**src/rtl/multiword_adder_ctrl_pkg.sv**
```systemverilog
// Shared definitions for the multi-word adder sequencer.
//   - FSM state encoding (2-bit, legacy-compatible constants)
//   - clog2 helper used to size the word counter
package adder_ctrl_pkg;

   typedef logic [1:0] state_t;

   // 2'd3 is unused; the controller recovers from it to S_IDLE.
   localparam logic [1:0] S_IDLE = 2'd0;
   localparam logic [1:0] S_RUN  = 2'd1;
   localparam logic [1:0] S_DONE = 2'd2;

   // Ceiling log2; returns 0 for v <= 1.
   function automatic int unsigned clog2(input int unsigned v);
      int unsigned r;
      int unsigned x;
      r = 0;
      x = (v > 0) ? v - 1 : 0;
      while (x > 0) begin
         r++;
         x = x >> 1;
      end
      return r;
   endfunction

endpackage

```
**src/rtl/multiword_adder_ctrl_if.sv**
```systemverilog
// Requester-side bus of the multi-word adder sequencer.
//   start, sub, ci : request, operation select, carry-in (requester -> controller)
//   a, b           : N*W-bit operands (requester -> controller)
//   busy, done     : status; done is a one-cycle result-valid pulse
//   sum, cout, ovf : registered result, carry out of MSW, signed overflow
// master = requester, slave = controller.
interface multiword_adder_ctrl_if #(
   parameter int N = 4,
   parameter int W = 4
);

   logic             start;
   logic             sub;
   logic             ci;
   logic [N*W-1:0]   a;
   logic [N*W-1:0]   b;
   logic             busy;
   logic             done;
   logic [N*W-1:0]   sum;
   logic             cout;
   logic             ovf;

   modport master (
      output start, sub, ci, a, b,
      input  busy, done, sum, cout, ovf
   );

   modport slave (
      input  start, sub, ci, a, b,
      output busy, done, sum, cout, ovf
   );

endinterface

```
**src/rtl/multiword_adder_ctrl_adder.sv**
```systemverilog
// N-bit combinational adder datapath shared by the sequencer.
//   a, b : N-bit addends
//   ci   : carry in
//   sum  : N-bit sum
//   cout : carry out
module full_adder #(
   parameter int N = 4
) (
   input  logic [N-1:0] a,
   input  logic [N-1:0] b,
   input  logic         ci,
   output logic [N-1:0] sum,
   output logic         cout
);

   assign {cout, sum} = (N+1)'(a) + (N+1)'(b) + (N+1)'(ci);

endmodule

```
**src/rtl/multiword_adder_ctrl.sv**
```systemverilog
// Sequencer that adds or subtracts two N*W-bit operands one N-bit word per
// clock through a single shared full_adder, carry chained LSW to MSW.
//   clk : clock, rising edge
//   rst : asynchronous active-high reset
//   bus : slave side of multiword_adder_ctrl_if
//         (start/sub/ci/a/b in; busy/done/sum/cout/ovf out, all registered)
module multiword_adder_ctrl
   import adder_ctrl_pkg::*;
#(
   parameter int N = 4,
   parameter int W = 4
) (
   input  logic                   clk,
   input  logic                   rst,
   multiword_adder_ctrl_if.slave  bus
);

   localparam int NW = N * W;
   localparam int KW = (clog2(W) > 0) ? clog2(W) : 1;

   state_t          state_q, state_d;
   logic [KW-1:0]   k_q, k_d;
   logic            c_q, c_d;
   logic [NW-1:0]   a_q, a_d;
   logic [NW-1:0]   b_q, b_d;
   logic            sub_q, sub_d;
   logic [NW-1:0]   sum_q, sum_d;
   logic            cout_q, cout_d;
   logic            ovf_q, ovf_d;
   logic            busy_q, busy_d;
   logic            done_q, done_d;

   logic [N-1:0]    add_a, add_b, add_sum;
   logic            add_ci, add_cout;
   logic            last_word;

   full_adder #(.N(N)) u_adder (
      .a    (add_a),
      .b    (add_b),
      .ci   (add_ci),
      .sum  (add_sum),
      .cout (add_cout)
   );

   assign last_word = (k_q == KW'(W - 1));

   always_comb begin
      state_d = state_q;
      k_d     = k_q;
      c_d     = c_q;
      a_d     = a_q;
      b_d     = b_q;
      sub_d   = sub_q;
      sum_d   = sum_q;
      cout_d  = cout_q;
      ovf_d   = ovf_q;
      busy_d  = busy_q;
      done_d  = 1'b0;
      add_a   = '0;
      add_b   = '0;
      add_ci  = 1'b0;

      case (state_q)
         S_IDLE: begin
            if (bus.start) begin
               state_d = S_RUN;
               a_d     = bus.a;
               // Subtraction is a + ~b + 1: invert B here, seed the carry with 1.
               b_d     = bus.sub ? ~bus.b : bus.b;
               c_d     = bus.sub | bus.ci;
               k_d     = '0;
               sub_d   = bus.sub;
               busy_d  = 1'b1;
            end
         end

         S_RUN: begin
            add_a  = a_q[N-1:0];
            add_b  = b_q[N-1:0];
            add_ci = c_q;
            for (int unsigned j = 0; j < W; j++) begin
               if (KW'(j) == k_q) sum_d[j*N +: N] = add_sum;
            end
            c_d = add_cout;
            a_d = a_q >> N;
            b_d = b_q >> N;
            k_d = k_q + 1'b1;
            if (last_word) begin
               state_d = S_DONE;
               busy_d  = 1'b0;
               done_d  = 1'b1;
               cout_d  = add_cout;
               // Low word of A/B now holds the MSW; B is already inverted for sub.
               ovf_d   = (a_q[N-1] == b_q[N-1]) && (add_sum[N-1] != a_q[N-1]);
            end
         end

         S_DONE: begin
            state_d = S_IDLE;
         end

         default: begin
            state_d = S_IDLE;
            busy_d  = 1'b0;
         end
      endcase
   end

   always_ff @(posedge clk or posedge rst) begin
      if (rst) begin
         state_q <= S_IDLE;
         k_q     <= '0;
         c_q     <= 1'b0;
         a_q     <= '0;
         b_q     <= '0;
         sub_q   <= 1'b0;
         sum_q   <= '0;
         cout_q  <= 1'b0;
         ovf_q   <= 1'b0;
         busy_q  <= 1'b0;
         done_q  <= 1'b0;
      end else begin
         state_q <= state_d;
         k_q     <= k_d;
         c_q     <= c_d;
         a_q     <= a_d;
         b_q     <= b_d;
         sub_q   <= sub_d;
         sum_q   <= sum_d;
         cout_q  <= cout_d;
         ovf_q   <= ovf_d;
         busy_q  <= busy_d;
         done_q  <= done_d;
      end
   end

   // A subtraction must enter its first word with the +1 carry seeded.
   a_sub_carry_seed: assert property (@(posedge clk) disable iff (rst)
      (state_q == S_RUN && k_q == '0 && sub_q) |-> c_q);

   assign bus.busy = busy_q;
   assign bus.done = done_q;
   assign bus.sum  = sum_q;
   assign bus.cout = cout_q;
   assign bus.ovf  = ovf_q;

endmodule
```
**src/flat_wrapper.sv**
```systemverilog
// flat-port wrapper written by rule: the top's interface ports become plain ports
module multiword_adder_ctrl_flat import adder_ctrl_pkg::*;
#(
   parameter int N = 4,
   parameter int W = 4
)
  (clk, rst, bus_start, bus_sub, bus_ci, bus_a, bus_b, bus_busy, bus_done, bus_sum, bus_cout, bus_ovf);
  multiword_adder_ctrl_if #(.N(N), .W(W)) bus_i ();
  input  logic clk;
  input  logic rst;
  input wire logic [$bits(bus_i.start)-1:0] bus_start;
  input wire logic [$bits(bus_i.sub)-1:0] bus_sub;
  input wire logic [$bits(bus_i.ci)-1:0] bus_ci;
  input wire logic [$bits(bus_i.a)-1:0] bus_a;
  input wire logic [$bits(bus_i.b)-1:0] bus_b;
  output wire logic [$bits(bus_i.busy)-1:0] bus_busy;
  output wire logic [$bits(bus_i.done)-1:0] bus_done;
  output wire logic [$bits(bus_i.sum)-1:0] bus_sum;
  output wire logic [$bits(bus_i.cout)-1:0] bus_cout;
  output wire logic [$bits(bus_i.ovf)-1:0] bus_ovf;
  assign bus_i.start = bus_start;
  assign bus_i.sub = bus_sub;
  assign bus_i.ci = bus_ci;
  assign bus_i.a = bus_a;
  assign bus_i.b = bus_b;
  assign bus_busy = bus_i.busy;
  assign bus_done = bus_i.done;
  assign bus_sum = bus_i.sum;
  assign bus_cout = bus_i.cout;
  assign bus_ovf = bus_i.ovf;
  multiword_adder_ctrl #(.N(N), .W(W)) u_core (.clk(clk), .rst(rst), .bus(bus_i));
endmodule
```
**config.mk**
```make
export PLATFORM = ihp-sg13g2
export DESIGN_NAME = multiword_adder_ctrl_flat
export DESIGN_NICKNAME = d
export VERILOG_FILES = /design/src/rtl/multiword_adder_ctrl_pkg.sv /design/src/rtl/multiword_adder_ctrl_if.sv /design/src/rtl/multiword_adder_ctrl_adder.sv /design/src/rtl/multiword_adder_ctrl.sv /design/src/flat_wrapper.sv
export SDC_FILE = /design/constraint.sdc
export NUM_CORES = 1
export LEC_CHECK = 0
export BUFFER_PORTS_ARGS = -buffer_cell sg13g2_buf_4
export CAP_MARGIN = 20
export CORE_MARGIN = 20
export CORE_UTILIZATION = 35
export DETAILED_ROUTE_END_ITERATION = 6
export PLACE_DENSITY_LB_ADDON = 0.2
export SYNTH_ARGS = -nofsm -noshare
export SYNTH_HDL_FRONTEND = slang
export SYNTH_HIERARCHICAL = 1
export SYNTH_SLANG_ARGS = --single-unit
export TNS_END_PERCENT = 5
```
**constraint.sdc**
```tcl
create_clock -name clk -period 1.7 [get_ports clk]
set_input_delay 0.17 -clock clk [delete_from_list [all_inputs] [get_ports clk]]
set_output_delay 0.17 -clock clk [all_outputs]
set_load 0.02 [all_outputs]
```
**ihp-sg13g2_excerpts/config.mk**
```make
# From ihp-sg13g2/config.mk (excerpt)
# A value set with ?= is a default, which the design's own settings replace.
export DONT_USE_CELLS += \
sg13g2_lgcp_1 \
sg13g2_sighold \
sg13g2_slgcp_1 \
sg13g2_dfrbp_2
export IO_PLACER_V ?= Metal2
export IO_PLACER_H ?= Metal3
export CORE_MARGIN ?= 17.5
export PLACE_DENSITY ?= 0.65
export MIN_ROUTING_LAYER    ?= Metal2
export MAX_ROUTING_LAYER    ?= Metal5
```
**ihp-sg13g2_excerpts/tech.lef**
```lef
# From ihp-sg13g2/lef/sg13g2_tech.lef (excerpt)
LAYER Metal1
  TYPE ROUTING ;
  DIRECTION HORIZONTAL ;
  PITCH 0.42 ;
  WIDTH 0.16 ;
END Metal1
LAYER Metal2
  TYPE ROUTING ;
  DIRECTION VERTICAL ;
  PITCH 0.48 ;
  WIDTH 0.20 ;
END Metal2
LAYER Metal3
  TYPE ROUTING ;
  DIRECTION HORIZONTAL ;
  PITCH 0.42 ;
  WIDTH 0.20 ;
END Metal3
LAYER Metal4
  TYPE ROUTING ;
  DIRECTION VERTICAL ;
  PITCH 0.48 ;
  WIDTH 0.20 ;
END Metal4
LAYER Metal5
  TYPE ROUTING ;
  DIRECTION HORIZONTAL ;
  PITCH 0.42 ;
  WIDTH 0.20 ;
END Metal5
# From ihp-sg13g2/lef/sg13g2_stdcell.lef (excerpt)
SITE CoreSite
  CLASS CORE ;
  SIZE 0.48 BY 3.78 ;
END CoreSite
```
**ihp-sg13g2_excerpts/setRC.tcl**
```tcl
# From ihp-sg13g2/setRC.tcl (excerpt)
# kohm/um and pF/um, for estimates until the routed wires are extracted.
set_layer_rc -layer Metal2 -resistance 2.53519E-03 -capacitance 1.69121E-04
set_layer_rc -layer Metal3 -resistance 1.54329E-03 -capacitance 1.82832E-04
set_layer_rc -layer Metal4 -resistance 6.31424E-04 -capacitance 1.66454E-04
set_layer_rc -layer Metal5 -resistance 6.84051E-04 -capacitance 8.57431E-05
set_wire_rc -signal -resistance 2.07259E-03 -capacitance 1.73072E-04
set_wire_rc -clock -resistance 2.48603E-03 -capacitance 1.44812E-04
```
**ihp-sg13g2_excerpts/cells.lib**
```liberty
/* An excerpt, not the whole library; the values are those that the flow read. Cells: for some kinds
   of gate, the type with the most total area after synthesis of run 1. Some cells of the worst
   setup path after layout of run 1 are included. Some of that path's arcs have their delay table,
   in full. Other cells, attributes and tables are omitted. */
/* ihp-sg13g2/lib/sg13g2_stdcell_typ_1p20V_25C.lib */
library (sg13g2_stdcell_typ_1p20V_25C) {
  delay_model : table_lookup;
  capacitive_load_unit (1,pf);
  leakage_power_unit : "1pW";
  time_unit : "1ns";
  voltage_unit : "1V";
  nom_temperature : 25;
  nom_voltage : 1.2;
  operating_conditions (sg13g2_stdcell_typ_1p20V_25C) {
    process : 1;
    temperature : 25;
    voltage : 1.2;
  }
  lu_table_template (TIMING_DELAY_7x7ds1) {
    variable_1 : input_net_transition;
    variable_2 : total_output_net_capacitance;
  }
  cell (sg13g2_a21oi_1) {
    area : 9.072;
    pin (Y) {
      direction : "output";
      function : "!((A1*A2)+B1)";
      max_capacitance : 0.3;
      timing () {
        related_pin : "A2";
        timing_sense : negative_unate;
        timing_type : combinational;
        cell_fall (TIMING_DELAY_7x7ds1) {
          index_1 ("0.0186, 0.0966, 0.174, 0.3294, 0.6408, 1.263, 2.5074");
          index_2 ("0.001, 0.0234, 0.039, 0.0648, 0.108, 0.18, 0.3");
          values ( \
            "0.0437264, 0.138243, 0.202253, 0.307777, 0.484323, 0.777835, 1.26719", \
            "0.0725252, 0.175583, 0.240124, 0.345771, 0.522307, 0.816419, 1.30523", \
            "0.0914559, 0.207923, 0.275062, 0.381905, 0.558629, 0.85247, 1.34211", \
            "0.117786, 0.261257, 0.336195, 0.449849, 0.629933, 0.924408, 1.41415", \
            "0.153592, 0.344823, 0.436272, 0.566693, 0.762833, 1.06775, 1.55973", \
            "0.200996, 0.46861, 0.587389, 0.752247, 0.983912, 1.32493, 1.84301", \
            "0.265774, 0.637842, 0.805929, 1.027, 1.32473, 1.73945, 2.33171" \
          );
        }
      }
    }
    pin (A1) {
      direction : "input";
      capacitance : 0.00301392;
    }
    pin (A2) {
      direction : "input";
      capacitance : 0.00304949;
    }
    pin (B1) {
      direction : "input";
      capacitance : 0.00287829;
    }
  }
  cell (sg13g2_a22oi_1) {
    area : 10.8486;
    cell_leakage_power : 138.865;
    pin (Y) {
      direction : "output";
      function : "!((A1*A2)+(B1*B2))";
      max_capacitance : 0.3;
    }
    pin (A1) {
      direction : "input";
      capacitance : 0.00310361;
    }
    pin (A2) {
      direction : "input";
      capacitance : 0.00309569;
    }
    pin (B1) {
      direction : "input";
      capacitance : 0.00303787;
    }
    pin (B2) {
      direction : "input";
      capacitance : 0.00301539;
    }
  }
  cell (sg13g2_dfrbpq_1) {
    area : 48.9888;
    cell_leakage_power : 510.516;
    pin (Q) {
      direction : "output";
      function : "IQ";
      max_capacitance : 0.3;
    }
    pin (CLK) {
      direction : "input";
      capacitance : 0.00276968;
    }
    pin (D) {
      direction : "input";
      capacitance : 0.00141962;
    }
    pin (RESET_B) {
      direction : "input";
      capacitance : 0.00508666;
    }
    ff (IQ,IQN) {
      clear : "RESET_B'";
      clocked_on : "CLK";
      next_state : "D";
    }
  }
  cell (sg13g2_mux2_1) {
    area : 18.144;
    cell_leakage_power : 246.339;
    pin (X) {
      direction : "output";
      function : "(!S*A0)+(S*A1)";
      max_capacitance : 0.3;
    }
    pin (A0) {
      direction : "input";
      capacitance : 0.00278055;
    }
    pin (A1) {
      direction : "input";
      capacitance : 0.00288461;
    }
    pin (S) {
      direction : "input";
      capacitance : 0.00505031;
    }
  }
  cell (sg13g2_nand2b_2) {
    area : 14.5152;
    pin (Y) {
      direction : "output";
      function : "!(!A_N*B)";
      max_capacitance : 0.6;
      timing () {
        related_pin : "A_N";
        timing_sense : positive_unate;
        timing_type : combinational;
        cell_fall (TIMING_DELAY_7x7ds1) {
          index_1 ("0.0186, 0.0966, 0.174, 0.3294, 0.6408, 1.263, 2.5074");
          index_2 ("0.001, 0.0468, 0.078, 0.1296, 0.216, 0.36, 0.6");
          values ( \
            "0.0842136, 0.188233, 0.254974, 0.364938, 0.548765, 0.855287, 1.36588", \
            "0.122387, 0.226631, 0.293458, 0.40356, 0.587554, 0.894106, 1.40512", \
            "0.148539, 0.254066, 0.320917, 0.431082, 0.615266, 0.92166, 1.43262", \
            "0.18721, 0.295218, 0.362141, 0.472347, 0.656424, 0.963047, 1.47398", \
            "0.240283, 0.354225, 0.421262, 0.53126, 0.715459, 1.02227, 1.53309", \
            "0.305728, 0.43165, 0.497936, 0.608675, 0.79228, 1.09934, 1.60973", \
            "0.386684, 0.53154, 0.601177, 0.71073, 0.894434, 1.20021, 1.71059" \
          );
        }
      }
    }
    pin (A_N) {
      direction : "input";
      capacitance : 0.00219968;
    }
    pin (B) {
      direction : "input";
      capacitance : 0.00561566;
    }
  }
  cell (sg13g2_nor2_1) {
    area : 7.2576;
    pin (Y) {
      direction : "output";
      function : "!(A+B)";
      max_capacitance : 0.3;
      timing () {
        related_pin : "A";
        timing_sense : negative_unate;
        timing_type : combinational;
        cell_fall (TIMING_DELAY_7x7ds1) {
          index_1 ("0.0186, 0.0966, 0.174, 0.3294, 0.6408, 1.263, 2.5074");
          index_2 ("0.001, 0.0234, 0.039, 0.0648, 0.108, 0.18, 0.3");
          values ( \
            "0.025147, 0.0766595, 0.111257, 0.168277, 0.263659, 0.422567, 0.687349", \
            "0.0514367, 0.123247, 0.160424, 0.218452, 0.313842, 0.472716, 0.7375", \
            "0.0665129, 0.158645, 0.202051, 0.265063, 0.362905, 0.521918, 0.786488", \
            "0.0866908, 0.21205, 0.267323, 0.343777, 0.45335, 0.618683, 0.883989", \
            "0.113926, 0.290583, 0.365769, 0.466, 0.602317, 0.793894, 1.07699", \
            "0.148626, 0.400171, 0.507214, 0.64446, 0.829718, 1.07396, 1.41199", \
            "0.191444, 0.541828, 0.697173, 0.897456, 1.15292, 1.49153, 1.93182" \
          );
        }
      }
    }
    pin (A) {
      direction : "input";
      capacitance : 0.00304068;
    }
    pin (B) {
      direction : "input";
      capacitance : 0.00291906;
    }
  }
  cell (sg13g2_xor2_1) {
    area : 14.5152;
    cell_leakage_power : 184.817;
    pin (X) {
      direction : "output";
      function : "(A^B)";
      max_capacitance : 0.3;
    }
    pin (A) {
      direction : "input";
      capacitance : 0.00574527;
    }
    pin (B) {
      direction : "input";
      capacitance : 0.00513561;
    }
  }
}
```
The excerpt's cells in the synthesized netlist of run 1
cells by type
  library cell      number  total area (um2)
  dfrbpq_1          57      2792.4
  mux2_1            41      743.9
  xor2_1            18      261.3
  a22oi_1           21      227.8
  nor2_1            13      94.3
  a21oi_1           5       45.4
  nand2b_2          1       14.5
  other types (17)  90      919.9
  total             246     5099.5

Slew, load and delay along the final worst setup path of run 1
Extracted parasitics: loads include the wires, and delays are computed at the effective capacitance, not at the whole load.

start of the path
  path type = reg-to-reg
  clock arrival at the launching flip-flop = 0.3243 ns

arc by arc
  library cell  timing arc  edge in and out  wire delay to the input (ns)  input slew (ns)  load capacitance (pF)  cell delay (ns)  output arrival (ns)
  dfrbpq_1      CLK to Q    rise to fall     0.0000                        0.0307           0.0258                 0.2201           0.5444
  nand2b_2      A_N to Y    fall to fall     0.0003                        0.0848           0.0275                 0.1766           0.7212
  nor2_1        B to Y      fall to rise     0.0004                        0.0987           0.0196                 0.1793           0.9009
  nor2_2        B to Y      rise to fall     0.0002                        0.1812           0.0064                 0.0649           0.9659
  nor3_2        A to Y      fall to rise     0.0000                        0.0445           0.0086                 0.1121           1.0781
  o21ai_1       A1 to Y     rise to fall     0.0001                        0.0921           0.0104                 0.1147           1.1928
  xnor2_1       A to Y      fall to rise     0.0001                        0.0821           0.0248                 0.2206           1.4136
  nor2_1        A to Y      rise to fall     0.0002                        0.2291           0.0038                 0.0868           1.5006
  a22oi_1       A2 to Y     fall to rise     0.0000                        0.0583           0.0045                 0.0972           1.5978
  a21oi_1       A2 to Y     rise to fall     0.0000                        0.0904           0.0021                 0.0751           1.6730

end of the path
  arrival time = 1.6730 ns
  required time = 1.8994 ns
  slack = 0.2264 ns

==> results of run 1 <==
area by class of cell:
type | count | share of cell area
sequential | 57 | 0.441
multi-input combinational | 155 | 0.311
timing repair buffer | 82 | 0.161
clock buffer | 17 | 0.0619
inverter | 22 | 0.0189
clock inverter | 7 | 0.00602
worst reg2reg max path: cells and delay by family (launching register included):
family | cells | stage delay, ns
AND/OR/NAND/NOR | 5 | 0.63
flip-flops | 1 | 0.22
AO/OA/AOI/OAI | 3 | 0.29
XOR/XNOR | 1 | 0.22
path summary, 6_finish.rpt:
kind | start | slack (ns) | depth (start not counted) | endpoint
max in group asynchronous | rst | 1.07 | 4 | u_core/bus.sum[2]
hold / removal | bus_a[12] | 0.02 | 3 | u_core/a_q[12]
hold reg to reg | u_core/c_q | 0.30 | 2 | u_core/c_q
setup reg to reg | u_core/state_q[1] | 0.23 | 9 | u_core/bus.ovf
setup / recovery | u_core/state_q[1] | 0.23 | 9 | u_core/bus.ovf
min in group asynchronous | rst | 0.21 | 2 | u_core/b_q[2]
metal layers:
metal | wire (um) | vias up
Metal1 | - | 1061
Metal3 | 4410 | 10
Metal4 | 58 | 0
Metal2 | 4320 | 887
Metal5 | 0 | -
logic make-up (layout without fill, tap and decap cells):
family / Yosys count / in the layout
multiplexers: 41 / 41
buffers and inverters: 34 / 128
flip-flops: 57 / 57
AO/OA/AOI/OAI: 48 / 48
AND/OR/NAND/NOR: 42 / 42
XOR/XNOR: 24 / 24
cells in the mapped netlist (all sizes together):
master / n / area share
dfrbpq: 57 / 0.55
mux2: 41 / 0.15
inv: 22 / 0.023
a22oi: 21 / 0.045
o21ai: 19 / 0.034
nor2: 18 / 0.029
xor2: 18 / 0.051
buf: 12 / 0.043
and2: 8 / 0.014
a21oi: 6 / 0.012
xnor2: 6 / 0.017
nand2: 5 / 0.0078
nand2b: 3 / 0.0064
nor2b: 3 / 0.0060
nor3: 3 / 0.0096
a21o: 2 / 0.0050
or2: 2 / 0.0036
flip-flops by register name, indices dropped and copies added, names as in the netlist:
signal           cells
u_core/a_q          16
u_core/b_q          16
u_core/bus.busy      1
u_core/bus.cout      1
u_core/bus.done      1
u_core/bus.ovf       1
u_core/bus.sum      16
u_core/c_q           1
u_core/k_q           2
u_core/state_q       2
power by group:
group / internal [W] / switching [W] / total, W
Clock: 0.000719 / 0.000393 / 0.00111
Combinational: 0.000969 / 0.000872 / 0.00184
Sequential: 0.00260 / 0.000194 / 0.00279
timing repair:
action                    in CTS  in global routing
hold buffers                   1                  1
setup buffers                  0                  0
hold endpoints to repair       1                  1
metrics by stage:
step                      setup WS (ns)  hold WS [ns]  total power (W)   util  instances
after floorplan                   0.196         0.262          0.00423      -        246
after global placement            0.280         0.288          0.00466  0.416        314
after detailed placement          0.211         0.290          0.00469  0.416        314
after CTS                         0.196       0.00884          0.00581  0.448        339
after global routing             0.0872       0.00821          0.00606  0.449        340
final                             0.226        0.0240          0.00574  0.449        340
==> metrics.yaml, run 1 <==
status: "finished, violations left"
violations: "fanout limit"
startpoint_type: "flop"
relSlewSlack: 0.909
seq_area_um2: 2790
hpwlAfterDp_um: 6830
clock_sinks: 57
power_per_cell_area_nw_per_um2: 907
syn_area_um2: 5100
required_ns: 1.90
drive_above_1_share: 0.253
firstDrtPassIters: 4
fp.dieW_um: 161
synth_compound_area_frac: 0.0952
fin_crit_ns: 1.47
routed_via_density: 5.76
wire_per_inst_um: 25.9
grt_max_degree: 17
leakagePower_nw: 530
synthCells: 246
path_clk_slew_ns: 0.03
setup_viol: 0
tns_ns: 0
drv_slew: 0
nets: 372
multi_input_area_um2: 1970
fin_crit_sh: 0.867
post_cts_resized: 0
detailed_place.area_um2: 5870
cp_top_family: "simple AND/OR/NAND/NOR gates"
synth-simple-area-share: 0.0769
drv_fanout: 1
design.die.area_um2: 25800
yosysSeqAreaShare: 0.548
grt_first_pass_wirelength_um: 13800
syn2layout_area_growth_pct: 24.2
port_buffers: 56
synth.avg_cell_area_um2: 20.7
ioPinCount: 57
critPathArrivalTime_ns: 1.67
drc: 0
min_path_type: "primary input to flop"
synth-xor-area-share: 0.0683
rows: 31
gp_congestion: 0.515
nFillCells: 837
antenna_cells: 0
grt_util_metal3: 0.0915
final_cell_mix: "57 x buf_4, 57 x dfrbpq_1, 41 x mux2_1"
max_stage_delay_ns: 0.22
cts-htree-levels: 4
n_tap_cell: 0
synth_fp_nets: 283
synth_mux_area_frac: 0.146
overflow: 0
insertion_delay_ns: 0.33
worstSetupPathType: "flop to flop"
fmax_mhz: 679
worstPathCellList: "nand2b_2 > nor2_1 > nor2_2 > nor3_2 > o21ai_1 > xnor2_1 > nor2_1 > a22oi_1 > a21oi_1"
vias: 1958
grt_pass1_vias: 2221
synth_comb_area_leader: "multiplexers"
worst-path-buf-inv: 0
ys_seq_elements: 57
use_metal2: 0.104
tightest_slew_ns: 0.229
maxCapViolCount: 0
clock_skew_ns: 0.00239
netlist-cell-type-count: 24
antenna_found_initial: 0
cts_buffers: 17
slowest_stage: "dfrbpq_1"
rsz0062_at_grt: "no"
crit_fanout: 6
hold_violations: 0
wl_um: 8790
ant_nets: 0
metal4_usage: 0
clockBufferDepth: 2
drt_iter0_drc: 44
synth_warnings: 5
design_area_um2: 6330
busiest_layer: "Metal2"
initial_core_util: 0.361
tritoncts: "built"
ir_worst_vdd_mv: 6.98
die_h_um: 161
crit_path_end_kind: "flop"
track_usage: 0.0487
core_area_um2: 14100
cpMostUsedCell: "nor2_1"
cts_root_buffer: "buf_4"
(Power assumes the default switching activity.)
==> run 2, diff against run 1 <==
--- a/config.mk
+++ b/config.mk
@@ -8,7 +8,7 @@
 export BUFFER_PORTS_ARGS = -buffer_cell sg13g2_buf_4
 export CAP_MARGIN = 20
 export CORE_MARGIN = 20
-export CORE_UTILIZATION = 35
+export CORE_UTILIZATION = 50
 export DETAILED_ROUTE_END_ITERATION = 6
 export PLACE_DENSITY_LB_ADDON = 0.2
 export SYNTH_ARGS = -nofsm -noshare
==> metrics.yaml, run 2 (synthesis gave the netlist of run 1 again) <==
required_ns: 1.90  # about the same
fp.dieW_um: 141  # -12%
syn2layout_area_growth_pct: 23.4
power_per_cell_area_nw_per_um2: 911  # +0.52%
fin_crit_ns: 1.51  # +0.0336 ns
p_comb_frac: 0.320  # about the same
holdBufCountCts: 0  # -1
cpMostUsedCell: "a22oi_1"
vias: 1929  # -1.5%
cp_top_family: "simple AND/OR/NAND/NOR gates"
core_area_um2: 9910  # -30%
critPathArrivalTime_ns: 1.71  # +0.04 ns
overflow: 0  # unchanged
rsz0062_at_grt: "no"
track_usage: 0.0622  # +0.0136
violations: "fanout limit"
routed_via_density: 5.72  # -0.60%
wl_um: 8370  # -4.8%
design_area_um2: 6290  # -0.63%
clock_power_share: 0.193  # about the same
firstDrtPassIters: 4  # unchanged
n_tap_cell: 0  # unchanged
startpoint_type: "flop"
clock_skew_ns: 0.00246  # +0.0000708 ns
fmax_mhz: 663  # -2.2%
drv_slew: 0  # unchanged
clock_sinks: 57  # unchanged
worstSetupStartpoint: "u_core/state_q[0]"
p_sw_w: 0.00145  # -0.49%
maxCapViolCount: 0  # unchanged
internal_power_w: 0.00428  # about the same
min_path_type: "primary input to flop"
fin_crit_sh: 0.887  # +0.0198
slowest_stage: "dfrbpq_1"
drc: 0  # unchanged
drt_iter0_drc: 74  # +68%
wire_per_inst_um: 24.8  # -4.0%
placed_cells: 313  # -0.32%
p_total_w: 0.00574  # -0.11%
swShare: 0.253  # -0.000948
ioPinCount: 57  # unchanged
drive_above_1_share: 0.255  # +0.00225
relSlewSlack: 0.901  # -0.00746
cts-htree-levels: 4  # unchanged
antenna_found_initial: 0  # unchanged
crit_fanout: 8  # +2
worstSetupPathType: "flop to flop"
design.die.area_um2: 19900  # -23%
ant_nets: 0  # unchanged
path_clk_slew_ns: 0.03  # about the same
status: "finished, violations left"
initial_core_util: 0.515  # +0.154
post_cts_resized: 0  # unchanged
tightest_slew_ns: 0.248  # +0.0187 ns
final_cell_mix: "57 x buf_4, 57 x dfrbpq_1, 41 x mux2_1"
port_buffers: 56  # unchanged
grt_first_pass_wirelength_um: 13300  # -3.6%
tritoncts: "built"
hpwlAfterDp_um: 6610  # -3.2%
tns_ns: 0  # unchanged
hold_violations: 0  # unchanged
clockBufferDepth: 2  # unchanged
grt_max_degree: 17  # unchanged
r2r-start: "u_core/state_q[0]"
nets: 369  # -0.81%
detailed_place.area_um2: 5860  # -0.12%
cts_setup_buffers: 0  # unchanged
gp_congestion: 0.522  # +1.2%
max_stage_delay_ns: 0.22  # about the same
p_seq_frac: 0.487  # about the same
cts_root_buffer: "buf_4"
min-delay-start: "bus_a[14]"
layoutNonFillerInstCount: 337  # -0.88%
rows: 26  # -16%
antenna_cells: 0  # unchanged
die_h_um: 141  # -12%
drv_fanout: 1  # unchanged
worst-path-buf-inv: 2  # +2
cts_buffers: 17  # unchanged
crit_path_end_kind: "flop"
setup_viol: 0  # unchanged
worstPathCellList: "nor2b_2 > buf_1 > and2_1 > a22oi_1 > inv_1 > o21ai_1 > xnor2_1 > nor2_1 > a22oi_1 > a21oi_1"
leakagePower_nw: 270  # -49%
ir_worst_vdd_mv: 8.18  # +17%
insertion_delay_ns: 0.32  # about the same
grt_pass1_vias: 2150  # -3.2%
==> run 2: changes by cell type in the layout (fill, tap and decap cells not counted) <==
| cell | delta |
|---|---|
| dlygate4sd3_1 | -2 |
| buf_1 | -1 |
==> run 2: worst min-delay path, delay by kind of cell <==
kind | cells | cell delay (ns)
buffers and inverters | 2 | 0.09
AOI/OAI and AO/OA | 1 | 0.06
==> run 2: path summary, 6_finish.rpt <==
kind | slack, ns | depth (start not counted) | endpoint
worst max register to register | 0.19 | 10 | u_core/bus.ovf
worst max-delay path | 0.19 | 10 | u_core/bus.ovf
worst min-delay path | 0.02 | 3 | u_core/a_q[14]
max in group asynchronous | 1.07 | 4 | u_core/b_q[9]
min in group asynchronous | 0.20 | 2 | u_core/k_q[1]
worst min register to register | 0.29 | 2 | u_core/c_q
==> run 2: power groups by stage <==
stage	Combinational [W]	Clock (W)	Sequential (W)
2_1_floorplan	0.00136	0	0.00287
3_3_place_gp	0.00183	0	0.00280
3_5_place_dp	0.00186	0	0.00282
4_1_cts	0.00187	0.00113	0.00280
5_1_grt	0.00202	0.00119	0.00284
6_report	0.00184	0.00111	0.00279
==> run 2: final cells by class <==
class,count,area [um^2]
sequential,57,2790
multi-input combinational,155,1970
clock inverter,7,38.1
clock buffer,17,392
timing repair buffer,79,982
fill,501,3610
inverter,22,120
==> run 2: metal layers <==
metal	global-route usage	wire length, um	part of all wire	vias up
Metal1	-	-	-	1060
Metal2	0.156	4420	0.53	856
Metal3	0.0997	3800	0.45	13
Metal4	0	145	0.017	0
Metal5	0	0	0	-
==> run 2: through the flow <==
| stage | worst slack, ns | hold WS [ns] | util |
|---|---|---|---|
| after floorplan | 0.196 | 0.262 | - |
| after global placement | 0.269 | 0.283 | 0.592 |
| after detailed placement | 0.200 | 0.283 | 0.592 |
| after CTS | 0.192 | 0.00490 | 0.635 |
| after global routing | 0.0235 | 0.0215 | 0.635 |
| final | 0.193 | 0.0212 | 0.635 |
==> run 3, diff against run 2 <==
--- a/config.mk
+++ b/config.mk
@@ -5,10 +5,10 @@
 export SDC_FILE = /design/constraint.sdc
 export NUM_CORES = 1
 export LEC_CHECK = 0
-export BUFFER_PORTS_ARGS = -buffer_cell sg13g2_buf_4
+export BUFFER_PORTS_ARGS = -buffer_cell sg13g2_buf_2
 export CAP_MARGIN = 20
 export CORE_MARGIN = 20
-export CORE_UTILIZATION = 50
+export CORE_UTILIZATION = 55
 export DETAILED_ROUTE_END_ITERATION = 6
 export PLACE_DENSITY_LB_ADDON = 0.2
 export SYNTH_ARGS = -nofsm -noshare
==> metrics.yaml, run 3 (synthesis gave the netlist of run 1 again) <==
fp.dieW_um: 136  # -3.3%
crit_path_end_kind: "flop"
gp_congestion: 0.510  # -2.3%
relSlewSlack: 0.891  # -0.0102
die_h_um: 136  # -3.3%
metal4_usage: 0  # unchanged
insertion_delay_ns: 0.33  # about the same
grt_pass1_vias: 2141  # -0.42%
ff2ff_path_depth: 9  # -1
required_ns: 1.90  # about the same
clockBufferDepth: 2  # unchanged
track_usage: 0.0689  # +0.00666
hpwlAfterDp_um: 6700  # +1.4%
design.die.area_um2: 18600  # -6.6%
n_tap_cell: 0  # unchanged
drive_above_1_share: 0.252  # -0.00299
fmax_mhz: 639  # -3.7%
clock_sinks: 57  # unchanged
antenna_cells: 0  # unchanged
whs_endpoint: "u_core/a_q[13]"
rsz0062_at_grt: "no"
worstSetupPathType: "flop to flop"
vias: 1964  # +1.8%
grt_max_degree: 17  # unchanged
drc: 0  # unchanged
hold_violations: 0  # unchanged
r2r_end: "u_core/bus.ovf"
syn2layout_area_growth_pct: 18.4
critPathArrivalTime_ns: 1.77  # +0.06 ns
ioPinCount: 57  # unchanged
r2r_slack_ns: 0.14  # -0.06 ns
setup_viol: 0  # unchanged
timing.final.ws_setup_ns: 0.135  # -0.0577 ns
initial_core_util: 0.586  # +0.0708
core_area_um2: 8710  # -12%
routed_via_density: 5.76  # +0.62%
nets: 373  # +1.1%
dp_slack_ns: 0.172  # -0.0276 ns
wl_um: 8560  # +2.3%
ant_nets: 0  # unchanged
drt_iter0_drc: 74  # unchanged
violations: "fanout limit"
cts_setup_buffers: 0  # unchanged
startpoint_type: "flop"
maxCapViolCount: 0  # unchanged
min_path_type: "primary input to flop"
drv_slew: 0  # unchanged
path_clk_slew_ns: 0.03  # about the same
busiest_layer: "Metal2"
cts_buffers: 17  # unchanged
hold_ws_ns: 0.0195  # -0.00177 ns
fin_crit_sh: 0.921  # +0.0339
rows: 24  # -7.7%
final_cell_mix: "57 x buf_2, 57 x dfrbpq_1, 41 x mux2_1"
cts_root_buffer: "buf_4"
crit_fanout: 8  # unchanged
ir_worst_vdd_mv: 9.94  # +22%
holdBufCountCts: 0  # unchanged
grt_first_pass_wirelength_um: 13500  # +1.5%
post_cts_resized: 0  # unchanged
status: "finished, violations left"
clock_skew_ns: 0.00333  # +0.000871 ns
tns_ns: 0  # unchanged
min_path_cells: 3  # unchanged
nFillCells: 386  # -23%
cts-htree-levels: 4  # unchanged
drv_fanout: 1  # unchanged
overflow: 0  # unchanged
leakagePower_nw: 214  # -21%
fin_crit_ns: 1.56  # +0.0577 ns
tightest_slew_ns: 0.273  # +0.0256 ns
min-delay-start: "bus_a[13]"
power_per_cell_area_nw_per_um2: 935  # +2.5%
antenna_found_initial: 0  # unchanged
wire_per_inst_um: 25.1  # +1.1%
port_buffers: 56  # unchanged
r2r-start: "u_core/state_q[1]"
tritoncts: "built"
use_metal2: 0.175  # +0.0190
firstDrtPassIters: 4  # unchanged
grt_util_metal3: 0.108  # +0.00856
[run 3: cell count changes in the layout (fill, tap and decap cells not counted)]
cell and delta:
dlygate4sd3_1 +2, buf_1 +2, buf_4 -56, buf_2 +56
[run 3: through the flow]
step	cell area [um^2]	instances	total power, W	util
after detailed placement	5570	315	0.00456	0.640
final	6040	341	0.00564	0.693
after CTS	6000	339	0.00568	0.689
after floorplan	5100	246	0.00423	-
after global placement	5570	315	0.00453	0.640
after global routing	6040	341	0.00592	0.693
[run 3: critical path, cell delays in order (launching register included)]
cell and delay (ns):
dfrbpq_1 0.22, nand2b_2 0.21, nor2_1 0.20, nor2_2 0.07, nor3_2 0.12, o21ai_1 0.13
xnor2_1 0.22, nor2_1 0.09, a22oi_1 0.10, a21oi_1 0.08
[run 3: per-layer routing]
| layer | wire length (um) | vias up |
|---|---|---|
| Metal1 | - | 1069 |
| Metal2 | 4740 | 880 |
| Metal3 | 3750 | 15 |
| Metal4 | 71 | 0 |
| Metal5 | 0 | - |
[run 3: final cells by class]
cell class              instances  area, um^2  share of cell area
flip-flops and latches         57        2790               0.463
multi-input cells             155        1970               0.326
repair buffers                 83         724               0.120
clock buffers                  17         392              0.0649
inverters                      22         120              0.0198
clock inverters                 7        38.1             0.00631
[run 3: power by group]
part           switching [W]  total, W  internal (W)
sequential          0.000191   0.00279       0.00260
clock               0.000394   0.00111      0.000720
combinational       0.000871   0.00174      0.000870
[run 3: worst max-delay path by stage]
stage	start	end	slack [ns]	cells after the start
after floorplan	u_core/state_q[0]	u_core/bus.ovf	0.20	11
after global placement	u_core/state_q[1]	u_core/bus.ovf	0.26	9
after detailed placement	u_core/state_q[1]	u_core/bus.ovf	0.17	9
after CTS	u_core/state_q[1]	u_core/bus.ovf	0.15	9
after global routing	u_core/state_q[1]	u_core/bus.ovf	0.04	9
final	u_core/state_q[1]	u_core/bus.ovf	0.14	9
